[config.mk]
export PLATFORM = asap7
export DESIGN_NAME = max_pool_layer
export DESIGN_NICKNAME = d
export VERILOG_FILES = /design/src/rtl/cim_pkg.sv /design/src/rtl/pool_line_buf.sv /design/src/rtl/max_pool_layer.sv
export SDC_FILE = /design/constraint.sdc
export NUM_CORES = 1
export LEC_CHECK = 0
export BUFFER_PORTS_ARGS = -buffer_cell BUFx2_ASAP7_75t_R
export CORE_UTILIZATION = 55
export CORNER = TC
export CTS_CLUSTER_DIAMETER = 5
export CTS_CLUSTER_SIZE = 16
export DETAILED_ROUTE_END_ITERATION = 12
export PLACE_DENSITY = 0.7
export SYNTH_ARGS = -nofsm -noshare
export SYNTH_HDL_FRONTEND = slang
export SYNTH_HIERARCHICAL = 1
export SYNTH_MINIMUM_KEEP_SIZE = 0
export SYNTH_SLANG_ARGS = --single-unit
[constraint.sdc]
# times in ps, capacitances in fF
create_clock -name clk -period 960 [get_ports clk]
set_input_delay 96 -clock clk [delete_from_list [all_inputs] [get_ports clk]]
set_output_delay 96 -clock clk [all_outputs]
set_load 2 [all_outputs]
[src/rtl/cim_pkg.sv]
// rtl/cim_pkg.sv - shared activation types and helpers for the CIM datapath
//
// Purpose : activation word type, unsigned max helper and the frame FSM
//           state encoding used by the pooling stage.
// Ports   : none (package).
package cim_pkg;

  localparam int unsigned data_w = 8;

  typedef logic [data_w-1:0] data_t;

  typedef enum logic {
    FRAME_IDLE = 1'b0,
    FRAME_RUN  = 1'b1
  } frame_state_t;

  // Unsigned maximum over the full activation width.
  function automatic data_t umax(input data_t a, input data_t b);
    return (a > b) ? a : b;
  endfunction

endpackage

[src/rtl/pool_line_buf.sv]
// rtl/pool_line_buf.sv - per-channel line buffer of partial window maxima
//
// Purpose : channels x out_width simple dual-port RAM. Synchronous write,
//           combinational read, so the pooling stage sees the stored partial
//           maximum in the same cycle it presents the address.
// Ports   : clk                      clock
//           wr_en, wr_ch, wr_k       write strobe and address (channel, window column)
//           wr_data                  partial window maximum to store
//           rd_ch, rd_k              read address (channel, window column)
//           rd_data                  stored partial window maximum
module pool_line_buf
  import cim_pkg::*;
#(
  parameter int channels  = 5,
  parameter int out_width = 12,
  parameter int ch_w      = 3,
  parameter int k_w       = 5
) (
  input  logic            clk,
  input  logic            wr_en,
  input  logic [ch_w-1:0] wr_ch,
  input  logic [k_w-1:0]  wr_k,
  input  data_t           wr_data,
  input  logic [ch_w-1:0] rd_ch,
  input  logic [k_w-1:0]  rd_k,
  output data_t           rd_data
);

  localparam int depth  = channels * out_width;
  localparam int addr_w = (depth > 1) ? $clog2(depth) : 1;

  data_t             mem [depth];
  logic [addr_w-1:0] wr_addr;
  logic [addr_w-1:0] rd_addr;

  // Channel-major layout: each channel owns a contiguous out_width slice.
  assign wr_addr = addr_w'(wr_ch) * addr_w'(out_width) + addr_w'(wr_k);
  assign rd_addr = addr_w'(rd_ch) * addr_w'(out_width) + addr_w'(rd_k);

  always_ff @(posedge clk) begin
    if (wr_en) begin
      mem[wr_addr] <= wr_data;
    end
  end

  // Reads outside the pooled region (truncated columns) return don't-care
  // data; the caller never uses it there.
  assign rd_data = mem[rd_addr];

endmodule

[src/rtl/max_pool_layer.sv]
// rtl/max_pool_layer.sv - streaming PxP max-pooling stage feeding next-layer ibufs
//
// Purpose : consumes one activation per cycle in raster order (pixel-major,
//           channel-minor) and writes each pooled maximum to its channel's
//           input-buffer port one cycle after the window's last sample.
//           Rows/columns beyond out_width*pool_dim are consumed and dropped.
// Ports   : clk, rst          clock, synchronous active-high reset
//           i_frame_start     next valid sample is pixel (0,0) channel 0
//           i_valid, i_data   activation stream
//           o_ibuf_we         one-hot write strobe per channel
//           o_ibuf_wr_data    pooled value per channel (held between strobes)
//           o_busy            frame in progress
//           o_frame_done      one-cycle pulse after the frame's last sample
module max_pool_layer
  import cim_pkg::*;
#(
  parameter int channels      = 5,
  parameter int img_width     = 24,
  parameter int pool_dim      = 2,
  parameter int datatype_size = 8
) (
  input  logic                                    clk,
  input  logic                                    rst,
  input  logic                                    i_frame_start,
  input  logic                                    i_valid,
  input  logic [datatype_size-1:0]                i_data,
  output logic [channels-1:0]                     o_ibuf_we,
  output logic [channels-1:0][datatype_size-1:0]  o_ibuf_wr_data,
  output logic                                    o_busy,
  output logic                                    o_frame_done
);

  localparam int out_width = img_width / pool_dim;
  localparam int ch_w      = (channels > 1) ? $clog2(channels) : 1;
  localparam int x_w       = $clog2(img_width + 1);
  localparam int p_w       = (pool_dim > 1) ? $clog2(pool_dim) : 1;

  localparam logic [ch_w-1:0] ch_last = ch_w'(channels - 1);
  localparam logic [x_w-1:0]  x_last  = x_w'(img_width - 1);
  localparam logic [x_w-1:0]  x_limit = x_w'(out_width * pool_dim);
  localparam logic [p_w-1:0]  p_last  = p_w'(pool_dim - 1);

  // The line buffer is read at wc==0 and written at wc==P-1; with P==1 those
  // collide on the same address in the same cycle.
  if (pool_dim < 2) begin : g_bad_pool_dim
    $error("max_pool_layer: pool_dim must be at least 2");
  end
  if (datatype_size != data_w) begin : g_bad_data_width
    $error("max_pool_layer: datatype_size must match cim_pkg::data_w");
  end

  // Registered position counters. wc/wr/k track col%P, row%P and col/P
  // incrementally so no divider is needed.
  logic [ch_w-1:0] ch_q;
  logic [x_w-1:0]  col_q, row_q, k_q;
  logic [p_w-1:0]  wc_q, wr_q;

  // Effective position of the current sample: i_frame_start rewinds to (0,0,0).
  logic [ch_w-1:0] ch;
  logic [x_w-1:0]  col, row, k;
  logic [p_w-1:0]  wc, wr;

  logic [ch_w-1:0] ch_n;
  logic [x_w-1:0]  col_n, row_n, k_n;
  logic [p_w-1:0]  wc_n, wr_n;

  data_t        acc [channels];
  data_t        lb_rd;
  data_t        cand_acc;
  data_t        cand_lb;
  data_t        acc_n;
  logic         in_win;
  logic         lb_we;
  logic         emit;
  logic         frame_last;
  frame_state_t state;

  assign ch  = i_frame_start ? '0 : ch_q;
  assign col = i_frame_start ? '0 : col_q;
  assign row = i_frame_start ? '0 : row_q;
  assign k   = i_frame_start ? '0 : k_q;
  assign wc  = i_frame_start ? '0 : wc_q;
  assign wr  = i_frame_start ? '0 : wr_q;

  assign in_win   = (col < x_limit) && (row < x_limit);
  assign cand_acc = umax(i_data, acc[ch]);
  assign cand_lb  = umax(i_data, lb_rd);

  // First column of a window row restarts from the data (top row) or from
  // the partial maximum left in the line buffer by the rows above.
  assign acc_n = (wc != '0) ? cand_acc : ((wr == '0) ? i_data : cand_lb);

  assign lb_we      = i_valid && in_win && (wc == p_last) && (wr != p_last);
  assign emit       = i_valid && in_win && (wc == p_last) && (wr == p_last);
  assign frame_last = i_valid && (ch == ch_last) && (col == x_last) && (row == x_last);

  always_comb begin
    ch_n  = ch;
    col_n = col;
    row_n = row;
    wc_n  = wc;
    wr_n  = wr;
    k_n   = k;
    if (ch != ch_last) begin
      ch_n = ch + 1'b1;
    end else begin
      ch_n = '0;
      if (col != x_last) begin
        col_n = col + 1'b1;
        if (wc == p_last) begin
          wc_n = '0;
          k_n  = k + 1'b1;
        end else begin
          wc_n = wc + 1'b1;
        end
      end else begin
        col_n = '0;
        wc_n  = '0;
        k_n   = '0;
        if (row != x_last) begin
          row_n = row + 1'b1;
          wr_n  = (wr == p_last) ? '0 : wr + 1'b1;
        end else begin
          row_n = '0;
          wr_n  = '0;
        end
      end
    end
  end

  pool_line_buf #(
    .channels  (channels),
    .out_width (out_width),
    .ch_w      (ch_w),
    .k_w       (x_w)
  ) u_line_buf (
    .clk     (clk),
    .wr_en   (lb_we),
    .wr_ch   (ch),
    .wr_k    (k),
    .wr_data (cand_acc),
    .rd_ch   (ch),
    .rd_k    (k),
    .rd_data (lb_rd)
  );

  always_ff @(posedge clk) begin
    if (rst) begin
      ch_q  <= '0;
      col_q <= '0;
      row_q <= '0;
      k_q   <= '0;
      wc_q  <= '0;
      wr_q  <= '0;
      for (int c = 0; c < channels; c++) begin
        acc[c] <= '0;
      end
    end else if (i_valid) begin
      ch_q  <= ch_n;
      col_q <= col_n;
      row_q <= row_n;
      k_q   <= k_n;
      wc_q  <= wc_n;
      wr_q  <= wr_n;
      if (in_win) begin
        acc[ch] <= acc_n;
      end
    end else if (i_frame_start) begin
      ch_q  <= '0;
      col_q <= '0;
      row_q <= '0;
      k_q   <= '0;
      wc_q  <= '0;
      wr_q  <= '0;
    end
  end

  // Emit stage: one strobe per window end; other channels keep their data.
  always_ff @(posedge clk) begin
    if (rst) begin
      o_ibuf_we      <= '0;
      o_ibuf_wr_data <= '0;
    end else begin
      o_ibuf_we <= '0;
      if (emit) begin
        o_ibuf_we[ch]      <= 1'b1;
        o_ibuf_wr_data[ch] <= cand_acc;
      end
    end
  end

  // Frame FSM. A lone i_frame_start abandons the frame; one paired with a
  // valid sample starts a new frame immediately, so the FSM stays in RUN.
  always_ff @(posedge clk) begin
    if (rst) begin
      state        <= FRAME_IDLE;
      o_busy       <= 1'b0;
      o_frame_done <= 1'b0;
    end else begin
      o_frame_done <= frame_last;
      case (state)
        FRAME_IDLE: begin
          if (i_valid && !frame_last) begin
            state  <= FRAME_RUN;
            o_busy <= 1'b1;
          end
        end
        FRAME_RUN: begin
          if (frame_last || (i_frame_start && !i_valid)) begin
            state  <= FRAME_IDLE;
            o_busy <= 1'b0;
          end
        end
        default: begin
          state  <= FRAME_IDLE;
          o_busy <= 1'b0;
        end
      endcase
    end
  end

endmodule

==> results of run 1 <==
per-layer routing:
metal	share of wire, %	vias to the layer above
M1	-	12200
M2	37	18000
M3	48	2138
M4	11	308
M5	3.2	0
M6	0	0
M7	0	-
worst register-to-register path, delay by kind of cell (launching register included):
family,cells,stage delay [ps]
flip-flops,1,88
buffers and inverters,3,95
adder cells (fa/ha/maj),1,95
XOR/XNOR,1,36
AND/OR/NAND/NOR,6,284
AO/OA/AOI/OAI,8,244
power breakdown:
part	total, uW	internal [uW]	switching, uW
clock	1240	818	426
combinational	106	27.0	79.2
sequential	764	763	1.38
cells in the final DEF (no fill, tap or decap), types with 32 or more instances in the layout:
cell      count
AND2x2       54
AND3x1       54
AND4x1       43
AND5x1       32
AO211x2      33
AO21x1       92
BUFx16f      83
BUFx2        60
DFFHQNx1    612
INVx1       393
NAND2x1     779
OA211x2     276
OA21x2      547
OR3x1       139
OR4x1        81
area by class of cell:
class | instances | area, sq um | share of cell area (%)
Multi-Input combinational cell | 2339 | 238 | 48.3
Tap cell | 268 | 7.81 | 1.58
Inverter | 397 | 17.5 | 3.54
Clock inverter | 47 | 7.65 | 1.55
Timing Repair Buffer | 93 | 7.99 | 1.62
Sequential cell | 612 | 178 | 36.2
Clock buffer | 122 | 35.7 | 7.24
per-stage QoR:
step	setup WS [ps]	std cells	instance area (sq um)
floorplan	144	3664	465
global placement	92.3	3709	450
CTS	119	3878	493
finish	95.0	3878	493
global route	84.6	3878	493
detailed placement	75.8	3709	450
flip-flops by register name (all words and copies together) (netlist names):
| register | cells |
|---|---|
| u_line_buf/mem | 480 |
| acc | 64 |
| o_ibuf_wr_data | 40 |
| col_q | 5 |
| k_q | 5 |
| o_ibuf_we | 5 |
| row_q | 5 |
| ch_q | 3 |
| o_busy | 1 |
| o_frame_done | 1 |
| state | 1 |
| wc_q | 1 |
| wr_q | 1 |
worst max-delay path by stage:
stage	end	slack (ps)	cells after the start
final	acc[4][4]$_SDFFCE_PN0P_	95	19
after global routing	acc[4][3]$_SDFFCE_PN0P_	85	19
after CTS	acc[4][4]$_SDFFCE_PN0P_	119	19
after detailed placement	acc[0][6]$_SDFFCE_PN0P_	76	19
after global placement	acc[0][6]$_SDFFCE_PN0P_	92	19
after floorplan	acc[5][2]$_DFFE_PP_	144	23
kinds of logic after synthesis:
group | synth area share, %
compound gates | 26.1
xor+xnor | 0.769
fa+ha+maj | 0.232
buf+inv | 10.3
flops | 38.4
simple gates | 24.2
==> flow_summary.ini, run 1 <==
[floorplan]
die_width_um = 31.1
core_region_area_sq_um = 838
initial_core_util_pct = 55.4
die-area_sq_um = 965
boundaryPins = 59
die_h_um = 31.1
rows = 107

[timing]
drv_slew = 126
period_share_pct = 90.1
max_freq_ghz = 1.16
fin_setup_tns_ps = 0
tightest_slew_ps = 387
period_needed_ps = 865
fin_skew_ps = 13.4
rsz0062_at_grt = no
holdWs_ps = 46.3
hold_viol = 0
maxSlewHeadroom_pct = -21.0
setup_viol = 0

[yosys]
synth.top_cells.by_count = NAND2x1, DFFHQNx1, OA21x2, INVx1, OA211x2
avgSynthCellArea_sq_um = 0.127
synthesis.area_sq_um = 465
synth-seq-cells = 612
synth_area_leader_cell = DFFHQNx1
synth.top_cell.area_share_pct = 38.4
ys_seq_area_share_pct = 38.4
synth.distinct_cells = 52
syn_nets = 3680
syn_inst = 3664
synth_warnings = 33
synth.top_cells.by_area = DFFHQNx1, NAND2x1, OA21x2, OA211x2, INVx1
ys_async_sr_fraction_pct = 0
yosysMostFrequentCell = NAND2x1
synth-main-ff-cell = DFFHQNx1

[finish]
fin_util_pct = 58.9
num-fill-cells = 4145
areaGrowthSynthToFinish_pct = 6.17
drive_above_1_share_pct = 35.5
n_antenna_cell = 0
final_nets = 3549

[pwr]
p_leak_uw = 0.523
p_total_uw = 2110
vdd_drop_max_mv = 2.26
power_density_nw_per_um2 = 4290

[setup_path]
cp_num_buf_inv = 3
worstPathRequired_ps = 1045
critical_path.most_common_cell = AO21x1
ff2ff_setup_slack_ps = 95
end_kind = flop
cpMaxStageDelayCell = FAx1
path_cells = OR2x6 > INVx4 > XNOR2x2 > FAx1 > INVx1 > NAND2x1 > OA33x2 > OA21x2 > OA21x2 > AO21x1 > INVx1 > OA211x2 > AO21x1 > AO221x1 > NAND2x1 > AND2x2 > OR3x1 > AND4x1 > AO21x1
path_max_fanout = 16
cp-startpoint = ch_q[1]$_SDFF_PP0_
critPathMaxStageDelay_ps = 95
cp-start-kind = flop
r2r_cells = 19
critPathKind = flop to flop
critPathTopFamily = simple AND/OR/NAND/NOR gates
rr_startpoint = ch_q[1]$_SDFF_PP0_
r2r-end = acc[4][4]$_SDFFCE_PN0P_
arrival_ps = 950

[route]
wl_per_cell_um = 2.78
drtIter0Drc = 958
m4_length_mm = 1.22
drc = 0
wirelength_m2_mm = 4.01
vias = 32600
antenna_left = 0
routed_wl_mm = 10.8
m3WireLength_mm = 5.22
viasPerCell = 8.42
drt_first_pass_iters = 4

[clock_tree]
holdBufCountCts = 0
numCtsBuffers = 90
cts_max_level = 3
cts_sinks = 612
clk_path_buf_depth = 3
clk_latency_ps = 108
cts_tree = built
cts_setup_buffers = 0
root_buffer = BUFx8
path_clk_slew_ps = 11
cts_resized = 0

[global_route]
use_m2_pct = 30.3
grtUsagem3_pct = 26.4
grt_overflow = 0
track_usage_pct = 13.0
grt-busiest-layer = M2
grt_pass1_vias = 29100
m4_usage_pct = 3.91
grt_pass1_wl_mm = 16.1
grt_max_degree = 133

[status]
violations = max-slew violations
status = finished, violations left

[worst_hold_path]
whs_path_depth = 3
hold_path_class = primary input to flop
hold_path_end = ch_q[1]$_SDFF_PP0_
worstHoldStart = i_valid

[placement]
hpwl_mm = 6.91
gp_congestion = 0.647
io_buffer_count = 58

[run]
max-cap-violations = 0
Note: power is estimated with default switching activity, not from simulation.
==> run 2, diff against run 1 <==
Settings changed: CORE_ASPECT_RATIO set to 0.75, SKIP_CTS_REPAIR_TIMING set to 1.
==> flow_summary.ini, run 2 (same netlist as run 1, synthesis figures left out) <==
[status]
status = completed

[floorplan]
rows = 92
die_width_um = 35.6
die_h_um = 27.2
core_region_area_sq_um = 832
boundaryPins = 59
initial_core_util_pct = 55.9
die-area_sq_um = 966

[setup_path]
rr_startpoint = ch_q[1]$_SDFF_PP0_
arrival_ps = 900
path_max_fanout = 26
critPathKind = flop to flop
cp-startpoint = ch_q[1]$_SDFF_PP0_
worstPathRequired_ps = 1041
r2r_cells = 19
end_kind = flop
cp-start-kind = flop

[pwr]
clockPowerShare_pct = 52.8
p_sw_uw = 458
cellInternalPower_uw = 1380
power_density_nw_per_um2 = 3820
switching_share_pct = 24.9
seq_power_share_pct = 41.4
comb_power_share_pct = 5.8
vdd_drop_max_mv = 1.66
p_leak_uw = 0.509

[route]
drc = 0
viasPerCell = 8.58
drtIter0Drc = 883
m3WireLength_mm = 4.53
m4_length_mm = 1.59
antenna_left = 0
wl_per_cell_um = 2.79
routed_wl_mm = 10.6
wirelength_m2_mm = 4.28
vias = 32700
drt_first_pass_iters = 4

[finish]
regArea_sq_um = 178
multi_input_area_sq_um = 238
fin_cells = 3809
drive_above_1_share_pct = 34.9
reg_top3 = u_line_buf/mem (480), acc (64), o_ibuf_wr_data (40)
num-fill-cells = 4078
final_cell_mix = NAND2x1, DFFHQNx1, OA21x2
final_common_cell = NAND2x1
n_antenna_cell = 0
largest_register_ffs = 480
areaGrowthSynthToFinish_pct = 3.96
final_nets = 3536
largest_register = u_line_buf/mem

[timing]
hold_viol = 0
setup_viol = 0
drv_slew = 0
tightest_slew_ps = 295
fin_skew_ps = 11.9
maxSlewHeadroom_pct = 7.69
period_share_pct = 85.3
rsz0062_at_grt = no
period_needed_ps = 819
max_freq_ghz = 1.22
fin_setup_tns_ps = 0
setup_ws_ps = 141

[clock_tree]
cts_max_level = 3
path_clk_slew_ps = 13
root_buffer = BUFx8
clk_path_buf_depth = 3
cts_tree = built
clk_latency_ps = 102
numCtsBuffers = 70
cts_sinks = 612

[placement]
io_buffer_count = 58
dpl.cell_count = 3678
hpwl_mm = 6.96
preCtsSetupSlack_ps = 118
gp_congestion = 0.615

[global_route]
grt_pass1_wl_mm = 15.9
track_usage_pct = 12.9
grt_overflow = 0
grt_pass1_vias = 28200
grt_max_degree = 114

[worst_hold_path]
hold_path_class = primary input to flop
whs_path_depth = 3
worstHoldStart = i_valid

[run]
max-cap-violations = 0
==> run 2: layout make-up <==
class	instances	share of cell area, %
tap	231	1.39
clock buffer	93	5.38
multi-input combinational	2339	49.3
clock inverter	37	1.46
sequential	612	37.0
timing repair buffer	100	1.88
inverter	397	3.62
==> run 2: power by group through the flow <==
stage | Combinational, uW | Sequential, uW | Clock, uW
CTS | 106 | 764 | 976
global placement | 105 | 783 | 0
finish | 107 | 763 | 972
detailed placement | 106 | 783 | 0
floorplan | 89.7 | 783 | 0
global route | 111 | 762 | 1000
==> run 2: final timing paths <==
path	to	slack (ps)
setup / recovery	acc[5][1]$_DFFE_PP_	141
hold / removal	ch_q[1]$_SDFF_PP0_	53
setup reg to reg	acc[5][1]$_DFFE_PP_	141
hold reg to reg	acc[7][6]$_DFFE_PP_	64
==> run 2: metal layers <==
| layer | vias up | part of all wire, % | GRT usage (%) |
|---|---|---|---|
| M1 | 12100 | - | - |
| M2 | 17800 | 40 | 33.8 |
| M3 | 2498 | 43 | 22.7 |
| M4 | 226 | 15 | 4.86 |
| M5 | 6 | 2.2 | 2.06 |
| M6 | 0 | 0.028 | 0 |
| M7 | - | 0 | 0 |
==> run 2: worst max-delay path: stages, from the launching register on <==
cell and delay, ps:
DFFHQNx1 89, OR2x6 49, INVx4 29, XNOR2x2 34
FAx1 25, FAx1 48, INVx1 25, OR3x1 74
NAND2x1 61, OA21x2 36, AO21x1 24, INVx1 15
OA211x2 33, AO21x1 23, AO221x1 50, NAND2x1 42
AND2x2 30, OR3x1 35, AND4x1 38, AO22x1 23
==> run 2: through the flow <==
stage	hold slack, ps	power, uW	util, %	area [sq um]
6_report	52.9	1840	58.1	483
5_1_grt	45.9	1880	58.1	483
4_1_cts	44.5	1850	58.0	482
3_5_place_dp	63.6	889	54.0	449
3_3_place_gp	63.0	888	54.0	449
2_1_floorplan	62.2	872	-	465
==> run 3, diff against run 2 <==
Settings changed: ABC_CLOCK_PERIOD_IN_PS set to 960, REMOVE_ABC_BUFFERS set to 1.
==> flow_summary.ini, run 3 (same netlist as run 1, synthesis figures left out) <==
[global_route]
grt_pass1_wl_mm = 15.9
grt_overflow = 0
track_usage_pct = 12.9
grt_pass1_vias = 28200
grt_max_degree = 130

[floorplan]
boundaryPins = 59
die_width_um = 35.6
die-area_sq_um = 966
initial_core_util_pct = 55.9
core_region_area_sq_um = 832
die_h_um = 27.2
rows = 92

[timing]
maxSlewHeadroom_pct = 7.62
period_needed_ps = 892
fin_setup_tns_ps = 0
period_share_pct = 93.0
max_freq_ghz = 1.12
tightest_slew_ps = 296
holdWs_ps = 50.8
setup_ws_ps = 67.6
rsz0062_at_grt = no
fin_skew_ps = 10.9
hold_viol = 0
drv_slew = 0
setup_viol = 0

[setup_path]
rr_startpoint = ch_q[1]$_SDFF_PP0_
r2r_cells = 19
cp-startpoint = ch_q[1]$_SDFF_PP0_
path_max_fanout = 26
end_kind = flop
ff2ff_setup_slack_ps = 68
critPathKind = flop to flop
r2r-end = acc[5][2]$_DFFE_PP_
worstPathRequired_ps = 1042
cp-start-kind = flop
crit_end = acc[5][2]$_DFFE_PP_
arrival_ps = 975

[run]
max-cap-violations = 0

[finish]
largest_register_ffs = 480
drive_above_1_share_pct = 34.7
final_nets = 3527
fin_cells = 3796
areaGrowthSynthToFinish_pct = 3.86
n_antenna_cell = 0
reg_top3 = u_line_buf/mem (480), acc (64), o_ibuf_wr_data (40)
final_common_cell = NAND2x1
final_cell_mix = NAND2x1, DFFHQNx1, OA21x2
largest_register = u_line_buf/mem
num-fill-cells = 4140

[clock_tree]
numCtsBuffers = 69
cts_max_level = 3
path_clk_slew_ps = 12
cts_sinks = 612
clk_latency_ps = 102
root_buffer = BUFx8
cts_tree = built
clk_path_buf_depth = 3

[route]
routed_wl_mm = 10.7
drtIter0Drc = 929
viasPerCell = 8.59
antenna_left = 0
drc = 0
drt_first_pass_iters = 4
vias = 32600
wl_per_cell_um = 2.81

[placement]
preCtsSetupSlack_ps = 50.3
dpl.cell_count = 3671
hpwl_mm = 6.93
io_buffer_count = 58
gp_congestion = 0.619

[pwr]
p_leak_uw = 0.509
p_total_uw = 1870
vdd_drop_max_mv = 1.45
power_density_nw_per_um2 = 3880

[status]
status = completed

[worst_hold_path]
hold_path_class = primary input to flop
worstHoldStart = i_valid
## run 3: cell types whose count changed in the layout (fill, tap and decap cells not counted), moves of 3 or more
cell | previous run | this run
BUFx24 | 4 | 9
BUFx16f | 64 | 60
BUFx4f | 6 | 3
BUFx3 | 28 | 22
INVx5 | 9 | 3
BUFx10 | 9 | 14
## run 3: worst max-delay path: stages, from the launching register on
cell and delay [ps]:
DFFHQNx1 89, OR2x6 50, INVx4 30, XNOR2x2 48, FAx1 94, INVx1 67, NAND2x1 84, OA33x2 45
OA21x2 22, OA21x2 21, AO21x1 23, INVx1 14, OA211x2 33, AO21x1 23, AO221x1 50, NAND2x1 39
AND2x2 29, OR3x1 38, AND4x1 40, AO22x2 23
## run 3: report_power, final
part / leakage (uW) / internal (uW) / switching [uW]
logic: 0.330 / 26.7 / 78.1
registers: 0.130 / 762 / 1.39
clock network: 0.0482 / 636 / 368
total: 0.509 / 1420 / 448
## run 3: routing by layer
layer	routed length [um]	share of wire, %	GRT usage [%]
M2	4260	40	33.5
M3	4680	44	23.5
M4	1480	14	4.15
M5	233	2.2	2.08
M6	0	0	0
M7	0	0	0
## run 3: layout make-up
type / count / area (sq um) / share of cell area, %
clock buffer: 98 / 27.9 / 5.79
clock inverter: 27 / 5.73 / 1.19
inverter: 397 / 17.5 / 3.62
multi-input combinational: 2339 / 238 / 49.4
sequential: 612 / 178 / 37.0
tap: 231 / 6.74 / 1.40
timing repair buffer: 92 / 8.02 / 1.66
## run 3: worst min path at each step
stage | cells past startpoint | slack [ps] | end
after floorplan | 2 | 62 | acc[7][0]$_DFFE_PP_
final | 3 | 51 | ch_q[1]$_SDFF_PP0_
after global placement | 2 | 63 | acc[6][2]$_DFFE_PP_
after detailed placement | 2 | 64 | acc[6][2]$_DFFE_PP_
after CTS | 3 | 44 | ch_q[1]$_SDFF_PP0_
after global routing | 3 | 44 | ch_q[1]$_SDFF_PP0_
## run 3: stage by stage
| step | util, % | cell area, sq um |
|---|---|---|
| after floorplan | - | 434 |
| after global placement | 54.0 | 449 |
| after detailed placement | 54.0 | 449 |
| after CTS | 58.0 | 482 |
| after global routing | 58.0 | 482 |
| final | 58.0 | 482 |
